**src/rtl/counter_ctrl_if.sv**
```systemverilog
// Command, control and status bundle for counter_ctrl.
// master = command source / status observer, slave = counter_ctrl itself.
interface counter_ctrl_if #(
  parameter int WIDTH = 4,
  parameter int PRE_W = 8
);
  logic             cmd_valid;
  logic             cmd_ready;
  logic [WIDTH-1:0] cmd_start;
  logic [WIDTH-1:0] cmd_limit;
  logic             cmd_up;
  logic             cmd_periodic;
  logic [PRE_W-1:0] cmd_prescale;
  logic             pause;
  logic             abort;
  logic [WIDTH-1:0] count;
  logic             busy;
  logic             tc;
  logic             done;

  modport master (
    output cmd_valid, cmd_start, cmd_limit, cmd_up, cmd_periodic, cmd_prescale,
    output pause, abort,
    input  cmd_ready, count, busy, tc, done
  );

  modport slave (
    input  cmd_valid, cmd_start, cmd_limit, cmd_up, cmd_periodic, cmd_prescale,
    input  pause, abort,
    output cmd_ready, count, busy, tc, done
  );
endinterface

```
**src/rtl/counter_ctrl.sv**
```systemverilog
// Prescaled up/down counter with one-shot/periodic modes, pause and abort.
// Commands accepted only in IDLE; count, tc and done are registered.
module counter_ctrl #(
  parameter int WIDTH = 4,
  parameter int PRE_W = 8
) (
  input logic           clk,
  input logic           rst,
  counter_ctrl_if.slave ctrl_if
);
  typedef enum logic [1:0] {IDLE, RUN, PAUSED, DONE} state_e;

  localparam logic [WIDTH-1:0] CNT_ONE = WIDTH'(1);
  localparam logic [PRE_W-1:0] PRE_ONE = PRE_W'(1);

  state_e           state_q, state_d;
  logic [WIDTH-1:0] count_q, count_d;
  logic [WIDTH-1:0] start_q, start_d;
  logic [WIDTH-1:0] limit_q, limit_d;
  logic             up_q, up_d;
  logic             periodic_q, periodic_d;
  logic [PRE_W-1:0] prescale_q, prescale_d;
  logic [PRE_W-1:0] pre_cnt_q, pre_cnt_d;
  logic             tc_q, tc_d;
  logic             done_q, done_d;
  logic             step;

  assign step = (pre_cnt_q == prescale_q);

  always_comb begin
    state_d    = state_q;
    count_d    = count_q;
    start_d    = start_q;
    limit_d    = limit_q;
    up_d       = up_q;
    periodic_d = periodic_q;
    prescale_d = prescale_q;
    pre_cnt_d  = pre_cnt_q;
    tc_d       = 1'b0;
    done_d     = 1'b0;

    unique case (state_q)
      IDLE: begin
        if (ctrl_if.cmd_valid) begin
          start_d    = ctrl_if.cmd_start;
          limit_d    = ctrl_if.cmd_limit;
          up_d       = ctrl_if.cmd_up;
          periodic_d = ctrl_if.cmd_periodic;
          prescale_d = ctrl_if.cmd_prescale;
          count_d    = ctrl_if.cmd_start;
          pre_cnt_d  = '0;
          state_d    = RUN;
        end
      end
      RUN: begin
        // abort beats pause beats step
        if (ctrl_if.abort) begin
          state_d = IDLE;
        end else if (ctrl_if.pause) begin
          state_d = PAUSED;
        end else if (!step) begin
          pre_cnt_d = pre_cnt_q + PRE_ONE;
        end else begin
          pre_cnt_d = '0;
          if (count_q != limit_q) begin
            count_d = up_q ? count_q + CNT_ONE : count_q - CNT_ONE;
          end else if (periodic_q) begin
            count_d = start_q;
            tc_d    = 1'b1;
          end else begin
            state_d = DONE;
            done_d  = 1'b1;
          end
        end
      end
      PAUSED: begin
        if (ctrl_if.abort) begin
          state_d = IDLE;
        end else if (!ctrl_if.pause) begin
          state_d = RUN;
        end
      end
      DONE: begin
        state_d = IDLE;
      end
      default: begin
        state_d = IDLE;
      end
    endcase
  end

  always_ff @(posedge clk) begin
    if (!rst) begin
      state_q    <= IDLE;
      count_q    <= '0;
      start_q    <= '0;
      limit_q    <= '0;
      up_q       <= 1'b0;
      periodic_q <= 1'b0;
      prescale_q <= '0;
      pre_cnt_q  <= '0;
      tc_q       <= 1'b0;
      done_q     <= 1'b0;
    end else begin
      state_q    <= state_d;
      count_q    <= count_d;
      start_q    <= start_d;
      limit_q    <= limit_d;
      up_q       <= up_d;
      periodic_q <= periodic_d;
      prescale_q <= prescale_d;
      pre_cnt_q  <= pre_cnt_d;
      tc_q       <= tc_d;
      done_q     <= done_d;
    end
  end

  assign ctrl_if.cmd_ready = (state_q == IDLE) && rst;
  assign ctrl_if.count     = count_q;
  assign ctrl_if.busy      = (state_q == RUN) || (state_q == PAUSED);
  assign ctrl_if.tc        = tc_q;
  assign ctrl_if.done      = done_q;
endmodule

```
**src/flat_wrapper.sv**
```systemverilog
// flat-port wrapper written by rule: the top's interface ports become plain ports
module counter_ctrl_flat 
#(
  parameter int WIDTH = 4,
  parameter int PRE_W = 8
)
  (clk, rst, ctrl_if_cmd_valid, ctrl_if_cmd_start, ctrl_if_cmd_limit, ctrl_if_cmd_up, ctrl_if_cmd_periodic, ctrl_if_cmd_prescale, ctrl_if_pause, ctrl_if_abort, ctrl_if_cmd_ready, ctrl_if_count, ctrl_if_busy, ctrl_if_tc, ctrl_if_done);
  counter_ctrl_if #(.WIDTH(WIDTH), .PRE_W(PRE_W)) ctrl_if_i ();
  input logic clk;
  input logic rst;
  input wire logic [$bits(ctrl_if_i.cmd_valid)-1:0] ctrl_if_cmd_valid;
  input wire logic [$bits(ctrl_if_i.cmd_start)-1:0] ctrl_if_cmd_start;
  input wire logic [$bits(ctrl_if_i.cmd_limit)-1:0] ctrl_if_cmd_limit;
  input wire logic [$bits(ctrl_if_i.cmd_up)-1:0] ctrl_if_cmd_up;
  input wire logic [$bits(ctrl_if_i.cmd_periodic)-1:0] ctrl_if_cmd_periodic;
  input wire logic [$bits(ctrl_if_i.cmd_prescale)-1:0] ctrl_if_cmd_prescale;
  input wire logic [$bits(ctrl_if_i.pause)-1:0] ctrl_if_pause;
  input wire logic [$bits(ctrl_if_i.abort)-1:0] ctrl_if_abort;
  output wire logic [$bits(ctrl_if_i.cmd_ready)-1:0] ctrl_if_cmd_ready;
  output wire logic [$bits(ctrl_if_i.count)-1:0] ctrl_if_count;
  output wire logic [$bits(ctrl_if_i.busy)-1:0] ctrl_if_busy;
  output wire logic [$bits(ctrl_if_i.tc)-1:0] ctrl_if_tc;
  output wire logic [$bits(ctrl_if_i.done)-1:0] ctrl_if_done;
  assign ctrl_if_i.cmd_valid = ctrl_if_cmd_valid;
  assign ctrl_if_i.cmd_start = ctrl_if_cmd_start;
  assign ctrl_if_i.cmd_limit = ctrl_if_cmd_limit;
  assign ctrl_if_i.cmd_up = ctrl_if_cmd_up;
  assign ctrl_if_i.cmd_periodic = ctrl_if_cmd_periodic;
  assign ctrl_if_i.cmd_prescale = ctrl_if_cmd_prescale;
  assign ctrl_if_i.pause = ctrl_if_pause;
  assign ctrl_if_i.abort = ctrl_if_abort;
  assign ctrl_if_cmd_ready = ctrl_if_i.cmd_ready;
  assign ctrl_if_count = ctrl_if_i.count;
  assign ctrl_if_busy = ctrl_if_i.busy;
  assign ctrl_if_tc = ctrl_if_i.tc;
  assign ctrl_if_done = ctrl_if_i.done;
  counter_ctrl #(.WIDTH(WIDTH), .PRE_W(PRE_W)) u_core (.clk(clk), .rst(rst), .ctrl_if(ctrl_if_i));
endmodule
```
**config.mk**
```make
export PLATFORM = ihp-sg13g2
export DESIGN_NAME = counter_ctrl_flat
export DESIGN_NICKNAME = d
export VERILOG_FILES = /design/src/rtl/counter_ctrl_if.sv /design/src/rtl/counter_ctrl.sv /design/src/flat_wrapper.sv
export SDC_FILE = /design/constraint.sdc
export NUM_CORES = 1
export LEC_CHECK = 0
export ABC_AREA = 1
export BUFFER_PORTS_ARGS = -buffer_cell sg13g2_buf_4
export CORE_ASPECT_RATIO = 1.2
export CORE_UTILIZATION = 30
export CTS_BUF_LIST = sg13g2_buf_16
export DETAILED_ROUTE_END_ITERATION = 16
export PLACE_DENSITY = 0.58
export SYNTH_ARGS = -nofsm -noshare
export SYNTH_HDL_FRONTEND = slang
export SYNTH_SLANG_ARGS = --single-unit
```
**constraint.sdc**
```tcl
create_clock -name clk -period 2.75 [get_ports clk]
set_input_delay 0.55 -clock clk [delete_from_list [all_inputs] [get_ports clk]]
set_output_delay 0.55 -clock clk [all_outputs]
set_load 0.03 [all_outputs]
```
==> summary.txt, run 1 <==
Run status
  – Outcome: complete, no violations

Detailed routing
  – Final wirelength: 6040 microns
  – Residual DRC count: 0
  – Routed Antenna Nets: 0
  – WL Metal2: 3550 microns
  – Iter 0 DRT Violations: slightly below 80
  – Vias per inst: about 5.0
  – Metal3 wire len: ~2300 microns
  – DR pass1 iterations: 4
  – Wirelength per Cell: ~18 microns
  – Metal4 wire len: ~160 microns
  – Via Count: 1646

Power and ir drop
  – Lkg Pwr: between 0.4 and 0.5 uW
  – Internal: around 1300 uW
  – Switch share: 0.217
  – Seq pwr share: 0.452
  – Peak supply drop: 2.61 mV
  – Switch Pwr: roughly 370 uW
  – Combinational Power Share: 0.165
  – Pwr/cell area: ~370 nW/um^2
  – Clock power share: 0.384
  – Pwr Total: roughly 1700 uW

Clock network
  – Clock root cell: buf_16
  – Clk buf depth: 2
  – Post-CTS Resized: 0
  – Clock H-tree levels: 3
  – Clock transition at path regs: 20 ps
  – CTS sink count: 34
  – CTS tree: built
  – # hold bufs at CTS: 0
  – Clk Latency, worst-skew pair: about 160 ps
  – Post-CTS setup buffer count: 0
  – Num CTS Buffers: 9

Yosys
  – Top-count cell post-synth: nand2_1
  – Top-area cell type share of the netlist area: 0.477
  – Synth cell count leaders: 43 x nand2_1, 35 x inv_1, 34 x dfrbpq_1
  – Top post-synthesis cells by area: dfrbpq_1 48%, nand2_1 8.9%, nor2_1 6.0%
  – Predominant post-synthesis flop cell: dfrbpq_1
  – Distinct cells, synth: 24
  – Synth Register Bits: 34
  – Seq/Total Area, Yosys: 0.477
  – Syn Inst Count: 250
  – Synth Warn #: 1
  – Synthesized area per cell: around 14 sq um
  – Synthesized area: 3490 sq um
  – Largest area contributor in the netlist: dfrbpq_1

GRT
  – Vias in the first global route: ~1700
  – Global-route congestion overflow total: 0
  – Initial antenna violation count: 0
  – Total track usage: 0.0449
  – First-pass GRT wire length: 9890 microns
  – Largest net degree at the start of global routing: 9

Die
  – Die Wd: between 100 and 150 microns
  – Core ar.: about 11000 sq um
  – Die Footprint: about 20000 sq um
  – Ports: 31
  – Num rows: 30
  – Die height: approximately 150 microns
  – # Taps: 0
  – Initial Util: 0.314

Worst hold path
  – Hold path endpoint: u_core.pre_cnt_q[7]$_SDFFE_PN0P_
  – Hold crit path type: register to register
  – Hold_sp: u_core.pre_cnt_q[7]$_SDFFE_PN0P_
  – Worst Hold Depth: 2

Placement
  – Pre-CTS setup slack: roughly 1200 ps
  – Gpl congestion: about 0.46
  – PortBufs: 30
  – Detail Placement HPWL: approximately 4900 microns

Setup path
  – R2r setup slk: between 1000 and 1500 ps
  – Setup CP Type: input port to output pin
  – Worst r2r dst: u_core.limit_q[3]$_SDFFE_PN0P_
  – Buf/Inv on CP: 3
  – Max incr delay on CP: between 100 and 150 ps
  – CP cell instances: buf_4 > inv_1 > nor2_1 > buf_4
  – CP max stage cell: buf_4
  – Arrival @ worst endpoint: 900 ps
  – Source of the worst register-to-register timing path: u_core.state_q[1]$_SDFFE_PN0P_
  – CP Capture Type: output pin
  – CP top delay family: buffers and inverters
  – Most frequent CP cell: buf_4
  – Critical Path Fanout Max: 5
  – Worst R2R Path Depth: 8
  – Required @ worst endpoint: about 2200 ps
  – Crit start category: input port

Layout
  – Core Util, Final: 0.416
  – Multi-input gate area: ~1600 sq um
  – Synth-to-layout area growth: 32.2%
  – Number of fillers in the final layout: roughly 730
  – Share of cells above drive strength 1: 0.152
  – Seq. cell area: 1670 sq um
  – Nets@finish: between 300 and 400
  – Ant diodes: 0

Timing
  – Clk_skew: roughly 2.8 ps
  – Setup Viol. Count Final: 0
  – Slew HR: 0.896
  – Max-fanout violation count: 0
  – Crit share post-route: 0.528
  – TNS Setup: 0 ps
  – RSZ-0062 raised after global routing: no
  – Final hold violation count: 0
  – PnR worst setup slack: approximately 1300 ps
  – Fmax: 0.688 GHz
  – Minimum clock period: roughly 1500 ps
  – Slew @ Worst Pin: roughly 260 ps
  – Final number of max-transition violations: 0

Flow run
  – Max Cap Viol: 0
## cell families after synthesis
logic type,count (synthesis),share of synthesized area
AO/OA/AOI/OAI,42,0.111
XOR/XNOR,20,0.0832
buffers and inverters,45,0.0764
flip-flops,34,0.477
other,1,0.00208
AND/OR/NAND/NOR,108,0.250
## worst reg2reg max path, stage delays in order (launching register included)
cell,delay [ps]
dfrbpq_1,210
nor2_2,90
inv_1,60
nor2_2,70
buf_1,170
buf_1,180
buf_1,180
o21ai_1,90
a21oi_1,80
## power by group through the flow
stage                     combinational, uW  clock [uW]  sequential [uW]
after CTS                               286         675              779
final                                   283         660              777
after detailed placement                284           0              784
after global placement                  282           0              783
after floorplan                         191           0              785
after global routing                    320         701              784
## cell type report
type | instances | area share
sequential | 34 | 0.361
multi-input combinational | 170 | 0.336
timing repair buffer | 38 | 0.107
clock buffer | 9 | 0.0885
tie | 34 | 0.0535
inverter | 38 | 0.0468
clock inverter | 6 | 0.00708
## state kept, by name (all words and copies together) (netlist names)
| signal | flops |
|---|---|
| u_core.ctrl_if.count | 4 |
| u_core.up_q | 1 |
| u_core.prescale_q | 8 |
| u_core.pre_cnt_q | 8 |
| u_core.state_q | 2 |
| u_core.periodic_q | 1 |
| u_core.start_q | 4 |
| u_core.ctrl_if.done | 1 |
| u_core.limit_q | 4 |
| u_core.ctrl_if.tc | 1 |
## worst max path at each step
stage               cells past startpoint  slack, ps                              to              start
finish                                  4       1300               ctrl_if_cmd_ready                rst
global route                            4       1260               ctrl_if_cmd_ready                rst
CTS                                     4       1290               ctrl_if_cmd_ready                rst
detailed placement                      8       1190  u_core.limit_q[3]$_SDFFE_PN0P_  ctrl_if_cmd_valid
global placement                        8       1220  u_core.limit_q[2]$_SDFFE_PN0P_  ctrl_if_cmd_valid
floorplan                               3       1250               ctrl_if_cmd_ready                rst
## per-stage QoR
step	area [sq um]	hold WS (ps)	cells
2_1_floorplan	3730	288	283
3_3_place_gp	4170	318	314
3_5_place_dp	4170	324	314
4_1_cts	4610	332	329
5_1_grt	4610	350	329
6_report	4610	328	329
## layer usage
metal,GRT usage,share of wire,vias up
Metal1,-,-,931
Metal3,0.0649,0.39,23
Metal2,0.119,0.59,692
Metal4,0.00248,0.027,0
Metal5,0,0,-
## layout by cell type, fill, tap and decap left out, types with 2 or more instances in the layout
| cell | instances |
|---|---|
| nor2b_1 | 5 |
| nand2_1 | 43 |
| xnor2_1 | 14 |
| xor2_1 | 6 |
| buf_16 | 9 |
| inv_1 | 41 |
| tiehi | 34 |
| nand3_1 | 5 |
| buf_1 | 8 |
| a22oi_1 | 2 |
| dfrbpq_1 | 34 |
| a21oi_1 | 20 |
| and2_1 | 2 |
| buf_4 | 30 |
| o21ai_1 | 19 |
| nor3_1 | 12 |
| nor2_2 | 6 |
| nor2_1 | 29 |
| inv_2 | 2 |
| nand2b_1 | 2 |
(Power assumes the default switching activity.)
==> run 2, diff against run 1 <==
--- a/config.mk
+++ b/config.mk
@@ -11,7 +11,7 @@
 export CORE_UTILIZATION = 30
 export CTS_BUF_LIST = sg13g2_buf_16
 export DETAILED_ROUTE_END_ITERATION = 16
-export PLACE_DENSITY = 0.58
+export PLACE_DENSITY = 0.59
 export SYNTH_ARGS = -nofsm -noshare
 export SYNTH_HDL_FRONTEND = slang
 export SYNTH_SLANG_ARGS = --single-unit
==> constraint.sdc (replaced) <==
create_clock -name clk -period 1.3 [get_ports clk]
set_input_delay 0.26 -clock clk [delete_from_list [all_inputs] [get_ports clk]]
set_output_delay 0.26 -clock clk [all_outputs]
set_load 0.03 [all_outputs]
==> run 2 against run 1 <==
- sequential share of layout area down 0.64 points
- setup slack worse by 1200 ps
- global-route usage down 0.17 points
- worst hold slack worse by 66 ps
- sequential power up 110%
- wire length down 1.6%
- critical endpoint is now u_core.limit_q[3]$_SDFFE_PN0P_
- non-clock buffer count up 10
- total power up 110%
- final cell count up 3.0%
- flip-flop and latch count unchanged
==> summary.txt, run 2 (synthesized netlist as in run 1, its figures left out) <==
Run status
  – Outcome: complete, no violations

Setup path
  – Crit start category: register
  – Required @ worst endpoint: 1340 ps (-860 ps)
  – Worst R2R Path Depth: 8 (unchanged)
  – R2r setup slk: 110 ps (-1380 ps)
  – Critical Path Fanout Max: 8 (+3)
  – CP Capture Type: register
  – Setup CP Type: register to register
  – Worst r2r dst: u_core.limit_q[3]$_SDFFE_PN0P_
  – Arrival @ worst endpoint: 1230 ps (+330 ps)
  – Source of the worst register-to-register timing path: u_core.state_q[1]$_SDFFE_PN0P_

Timing
  – Minimum clock period: between 1000 and 1500 ps
  – Setup Viol. Count Final: 0 (unchanged)
  – Fmax: 0.840 GHz
  – Max-fanout violation count: 0 (unchanged)
  – Slew HR: 0.928 (+0.0314)
  – Final hold violation count: 0 (unchanged)
  – Final number of max-transition violations: 0 (unchanged)
  – Slew @ Worst Pin: 182 ps (-78.6 ps)
  – Clk_skew: 1.92 ps (-0.918 ps)
  – Crit share post-route: 0.916
  – PnR worst setup slack: 110 ps (-1190 ps)

Detailed routing
  – Wirelength per Cell: 17.5 microns (-4.5%)
  – Residual DRC count: 0 (unchanged)
  – Routed Antenna Nets: 0 (unchanged)
  – Iter 0 DRT Violations: 54 (-30%)
  – Vias per inst: 4.78 (-4.4%)
  – Metal4 wire len: 143 microns (-12%)
  – Final wirelength: 5940 microns (-1.6%)
  – Metal3 wire len: 2430 microns (+4.3%)
  – WL Metal2: 3370 microns (-4.9%)
  – DR pass1 iterations: 4 (unchanged)
  – Via Count: 1621 (-1.5%)

Worst hold path
  – Hold crit path type: input port to register
  – Worst Hold Depth: 3 (+1)
  – Hold path endpoint: u_core.prescale_q[4]$_SDFFE_PN0P_
  – Hold_sp: ctrl_if_cmd_prescale[4]

Layout
  – Ant diodes: 0 (unchanged)
  – Layout Cells excl Fill: 339 (+3.0%)
  – Most common cell after layout, fill and taps aside: nand2_1
  – Number of fillers in the final layout: 718 (-1.9%)
  – Biggest regs: u_core.pre_cnt_q: 8 flops, u_core.prescale_q: 8 flops
  – Share of cells above drive strength 1: 0.156 (+0.00437)
  – Core Util, Final: 0.424 (+0.00801)
  – Nets@finish: 358 (+2.9%)
  – Most frequent cells in the layout: 43 x nand2_1, 41 x inv_1, 34 x tiehi
  – Synth-to-layout area growth: 34.7%

Power and ir drop
  – Pwr/cell area: 782 nW/um^2 (+110%)
  – Peak supply drop: 8.25 mV (+220%)
  – Lkg Pwr: 0.422 uW (-0.50%)

Die
  – Num rows: 30 (unchanged)
  – Die Wd: 133 microns (unchanged)
  – Initial Util: 0.314 (unchanged)
  – Die height: 153 microns (unchanged)
  – Ports: 31 (unchanged)
  – # Taps: 0 (unchanged)
  – Die Footprint: 20400 sq um (unchanged)
  – Core ar.: 11100 sq um (unchanged)

Clock network
  – Clk buf depth: 2 (unchanged)
  – Clock H-tree levels: 3 (unchanged)
  – Clock root cell: buf_16
  – CTS tree: built
  – Clock transition at path regs: 20 ps (about the same)
  – Clk Latency, worst-skew pair: 160 ps (about the same)
  – CTS sink count: 34 (unchanged)
  – Num CTS Buffers: 9 (unchanged)
  – # hold bufs at CTS: 0 (unchanged)

Placement
  – Gpl congestion: 0.480 (+5.1%)
  – Detail Placement HPWL: 4770 microns (-2.5%)
  – PortBufs: 30 (unchanged)
  – Placed cell count: 320 (+1.9%)
  – Pre-CTS setup slack: 28.3 ps (-1160 ps)

GRT
  – Initial antenna violation count: 0 (unchanged)
  – Total track usage: 0.0432 (-0.00168)
  – First-pass GRT wire length: 9490 microns (-4.1%)
  – Largest net degree at the start of global routing: 9 (unchanged)
  – Vias in the first global route: 1631 (-3.0%)
  – Global-route congestion overflow total: 0 (unchanged)

Flow run
  – Max Cap Viol: 0 (unchanged)
[run 2: changes by cell type in the layout (fill, tap and decap cells not counted), sizes merged]
cell / change
buf: +10
[run 2: repair_timing]
item / 4_1_cts / 5_1_grt
setup buffers: 0 / 4
setup endpoints to repair: 0 / 9
resized for setup: 0 / 2
[run 2: cell type report]
cell class | count | area (sq um) | area share
inverters | 38 | 216 | 0.0459
flip-flops and latches | 34 | 1670 | 0.355
clock buffers | 9 | 408 | 0.0868
tie cells | 34 | 247 | 0.0525
multi-input cells | 170 | 1560 | 0.331
clock inverters | 6 | 32.7 | 0.00694
repair buffers | 48 | 573 | 0.122
[run 2: stage by stage]
stage | hold WS [ps] | power, uW | TNS (ps) | cell area, sq um
2_1_floorplan | 288 | 2060 | 0 | 3730
3_3_place_gp | 317 | 2260 | 0 | 4220
5_1_grt | 249 | 3840 | -12.4 | 4700
4_1_cts | 248 | 3690 | 0 | 4660
6_report | 262 | 3680 | 0 | 4700
3_5_place_dp | 318 | 2270 | 0 | 4220
[run 2: report_power, final]
part | internal, uW | switching (uW)
Clock | 1020 | 381
Combinational | 280 | 362
Sequential | 1580 | 62.5
Total | 2870 | 806
[run 2: worst max path at each step]
stage | startpoint | endpoint | slack [ps] | depth (start not counted)
after global routing | u_core.state_q[0]$_SDFFE_PN0P_ | u_core.ctrl_if.count[1]$_SDFFE_PN0P_ | -7 | 10
after detailed placement | u_core.state_q[0]$_SDFFE_PN0P_ | u_core.ctrl_if.count[2]$_SDFFE_PN0P_ | 30 | 10
after floorplan | u_core.ctrl_if.count[0]$_SDFFE_PN0P_ | u_core.ctrl_if.count[0]$_SDFFE_PN0P_ | 180 | 9
after global placement | u_core.state_q[0]$_SDFFE_PN0P_ | u_core.ctrl_if.count[2]$_SDFFE_PN0P_ | 40 | 10
after CTS | u_core.state_q[0]$_SDFFE_PN0P_ | u_core.ctrl_if.count[2]$_SDFFE_PN0P_ | 20 | 10
final | u_core.state_q[1]$_SDFFE_PN0P_ | u_core.limit_q[3]$_SDFFE_PN0P_ | 110 | 8
[run 2: worst max-delay path, stage by stage (launching register included)]
cell and delay [ps]:
dfrbpq_1 220, nor2_2 90, inv_1 60, nor2_2 70
buf_1 170, buf_1 190, buf_1 120, o21ai_1 70
a21oi_1 70
[run 2: layer usage]
| layer | vias up | track usage | part of all wire |
|---|---|---|---|
| Metal4 | 0 | 0.00113 | 0.024 |
| Metal5 | - | 0 | 0 |
| Metal1 | 951 | - | - |
| Metal2 | 652 | 0.111 | 0.57 |
| Metal3 | 18 | 0.0656 | 0.41 |
==> run 3, diff against run 2 <==
--- a/config.mk
+++ b/config.mk
@@ -5,7 +5,6 @@
 export SDC_FILE = /design/constraint.sdc
 export NUM_CORES = 1
 export LEC_CHECK = 0
-export ABC_AREA = 1
 export BUFFER_PORTS_ARGS = -buffer_cell sg13g2_buf_4
 export CORE_ASPECT_RATIO = 1.2
 export CORE_UTILIZATION = 30
==> run 3 against run 2 <==
- via count grew 2.8%
- clock skew grew 0.83 ps
- synthesized area shrank 2.0%
- core utilization grew 0.24 points
- critical endpoint is now u_core.ctrl_if.count[2]$_SDFFE_PN0P_
- largest cell class unchanged
- sequential share of layout area grew 0.38 points
- global-route usage grew 0.61 points
- final cell count shrank 8.0%
- non-clock buffer count grew 11
==> summary.txt, run 3 <==
Clock network
  – Clock H-tree levels: 3 (unchanged)
  – Clk buf depth: 2 (unchanged)
  – # hold bufs at CTS: 0 (unchanged)
  – CTS sink count: 34 (unchanged)
  – Num CTS Buffers: 9 (unchanged)
  – Clock root cell: buf_16
  – CTS tree: built
  – Post-CTS setup buffer count: 0 (unchanged)
  – Post-CTS Resized: 0 (unchanged)
  – Clk Latency, worst-skew pair: 160 ps (about the same)
  – Clock transition at path regs: 20 ps (about the same)

Detailed routing
  – Vias per inst: 5.34 (+12%)
  – Iter 0 DRT Violations: 63 (+17%)
  – Wirelength per Cell: 21.3 microns (+21%)
  – DR pass1 iterations: 4 (unchanged)
  – Routed Antenna Nets: 0 (unchanged)
  – Via Count: 1667 (+2.8%)
  – Final wirelength: 6640 microns (+12%)
  – Residual DRC count: 0 (unchanged)

Power and ir drop
  – Clock power share: 0.425 (+0.045)
  – Switch share: 0.184 (-0.0352)
  – Seq pwr share: 0.460 (+0.015)
  – Combinational Power Share: 0.115 (-0.059)
  – Peak supply drop: 11.4 mV (+38%)
  – Pwr/cell area: 702 nW/um^2 (-10%)
  – Internal: 2680 uW (-6.6%)
  – Pwr Total: 3290 uW (-11%)
  – Lkg Pwr: 0.426 uW (+0.89%)
  – Switch Pwr: 604 uW (-25%)

Yosys
  – Seq/Total Area, Yosys: 0.487 (+0.00966)
  – Synthesized area: 3420 sq um (-2.0%)
  – Predominant post-synthesis flop cell: dfrbpq_1
  – Syn Inst Count: 216 (-14%)
  – Top-area cell type share of the netlist area: 0.487 (+0.00966)
  – Synth cell count leaders: 34 x dfrbpq_1, 23 x a21oi_1, 22 x nand2_1, 22 x nand3_1
  – Top post-synthesis cells by area: dfrbpq_1 49%, a21oi_1 6.1%, nand3_1 5.8%
  – Synth Warn #: 1 (unchanged)
  – Largest area contributor in the netlist: dfrbpq_1
  – Synthesized area per cell: 15.8 sq um (+13%)
  – Top-count cell post-synth: dfrbpq_1
  – Synth Register Bits: 34 (unchanged)
  – Distinct cells, synth: 28 (+17%)

Placement
  – Detail Placement HPWL: 5310 microns (+11%)
  – PortBufs: 30 (unchanged)
  – Gpl congestion: 0.456 (-5.0%)
  – Placed cell count: 297 (-7.2%)
  – Pre-CTS setup slack: -0.321 ps (-28.6 ps)

Layout
  – Synth-to-layout area growth: 36.9%
  – Number of fillers in the final layout: 669 (-6.8%)
  – Multi-input gate area: 1630 sq um (+4.5%)
  – Nets@finish: 331 (-7.5%)
  – Most frequent cells in the layout: 34 x tiehi, 31 x buf_4, 27 x dfrbpq_1
  – Biggest regs: u_core.pre_cnt_q: 8 flops, u_core.prescale_q: 8 flops
  – Most common cell after layout, fill and taps aside: tiehi
  – Share of cells above drive strength 1: 0.186 (+0.0296)
  – Seq. cell area: 1680 sq um (+0.65%)
  – Ant diodes: 0 (unchanged)
  – Layout Cells excl Fill: 312 (-8.0%)

Setup path
  – CP Capture Type: register
  – Setup CP Type: register to register
  – Required @ worst endpoint: 1350 ps (about the same)
  – Crit start category: register
  – Arrival @ worst endpoint: 1250 ps (+20 ps)
  – Critical Path Fanout Max: 7 (-1)

GRT
  – Global-route congestion overflow total: 0 (unchanged)
  – First-pass GRT wire length: 11000 microns (+16%)
  – Vias in the first global route: 1797 (+10%)
  – Total track usage: 0.0493 (+0.00610)
  – Largest net degree at the start of global routing: 9 (unchanged)
  – Initial antenna violation count: 0 (unchanged)

Timing
  – Fmax: 0.834 GHz (-0.74%)
  – Final number of max-transition violations: 0 (unchanged)
  – Slew @ Worst Pin: 222 ps (+40.8 ps)
  – Clk_skew: 2.76 ps (+0.834 ps)
  – PnR worst setup slack: 101 ps (-8.93 ps)
  – RSZ-0062 raised after global routing: yes
  – Max-fanout violation count: 0 (unchanged)
  – Setup Viol. Count Final: 0 (unchanged)
  – WHS: 257 ps (-4.34 ps)
  – TNS Setup: 0 ps (unchanged)
  – Final hold violation count: 0 (unchanged)
  – Slew HR: 0.911 (-0.0163)
  – Crit share post-route: 0.923 (+0.00687)
  – Minimum clock period: 1200 ps (+8.93 ps)

Die
  – Core ar.: 11000 sq um (-0.98%)
  – # Taps: 0 (unchanged)
  – Die Footprint: 20100 sq um (-1.5%)
  – Die height: 152 microns (-0.77%)
  – Die Wd: 132 microns (-0.73%)
  – Ports: 31 (unchanged)
  – Num rows: 30 (unchanged)
  – Initial Util: 0.311 (-0.00316)

Worst hold path
  – Hold crit path type: input port to register

Run status
  – Outcome: complete, no violations

Flow run
  – Max Cap Viol: 0 (unchanged)
## run 3: changes by cell type after synthesis, moves of 6 or more
| cell | before | now |
|---|---|---|
| a22oi_1 | 2 | 10 |
| and2_1 | 2 | 10 |
| inv_1 | 35 | 5 |
| nand2_1 | 43 | 22 |
| nand3_1 | 5 | 22 |
| nor2_1 | 29 | 12 |
| nor2_2 | 6 | 0 |
| nor3_1 | 12 | 5 |
| o21ai_1 | 19 | 12 |
## run 3: metal layers
layer	routed length, microns	GRT usage	share of wire
Metal3	2690	0.0735	0.41
Metal4	154	0	0.023
Metal2	3790	0.130	0.57
Metal5	0	0	0
## run 3: critical path: stages (launching register included)
cell and delay [ps]:
dfrbpq_1 180, xor2_1 110, nor4_2 240, nand3b_1 140, nand3_1 70, buf_4 120
mux2_1 160, and2_1 70
## run 3: metrics by stage
| stage | utilization | cell area, sq um |
|---|---|---|
| after global routing | 0.426 | 4680 |
| after floorplan | - | 3670 |
| after detailed placement | 0.383 | 4210 |
| after global placement | 0.383 | 4210 |
| after CTS | 0.423 | 4650 |
| final | 0.426 | 4680 |
## run 3: power groups by stage
stage / Clock [uW] / Sequential [uW] / Combinational, uW
floorplan: 0 / 1540 / 218
global placement: 0 / 1520 / 371
detailed placement: 0 / 1520 / 373
CTS: 1430 / 1510 / 375
global route: 1470 / 1520 / 423
finish: 1400 / 1510 / 378
## run 3: layout make-up
class                           count  area share
Sequential cell                    34       0.358
Timing Repair Buffer               59       0.141
Tie cell                           34      0.0527
Multi-Input combinational cell    165       0.348
Clock buffer                        9      0.0872
Clock inverter                      6     0.00697
Inverter                            5     0.00581
## run 3: kinds of logic after synthesis
group	after synthesis	synth area share
AND/OR/NAND/NOR	101	0.262
AO/OA/AOI/OAI	45	0.125
flip-flops	34	0.487
XOR/XNOR	16	0.0679
buffers and inverters	16	0.0403
multiplexers	3	0.0164
other	1	0.00212
## run 3: worst paths after layout
kind / start / endpoint / slack, ps / cells past startpoint
setup / recovery: u_core.limit_q[1]$_SDFFE_PN0P_ / u_core.ctrl_if.count[2]$_SDFFE_PN0P_ / 100 / 7
hold / removal: rst / u_core.ctrl_if.count[2]$_SDFFE_PN0P_ / 260 / 2
setup reg to reg: u_core.limit_q[1]$_SDFFE_PN0P_ / u_core.ctrl_if.count[2]$_SDFFE_PN0P_ / 100 / 7
hold reg to reg: u_core.start_q[3]$_SDFFE_PN0P_ / u_core.start_q[3]$_SDFFE_PN0P_ / 300 / 2
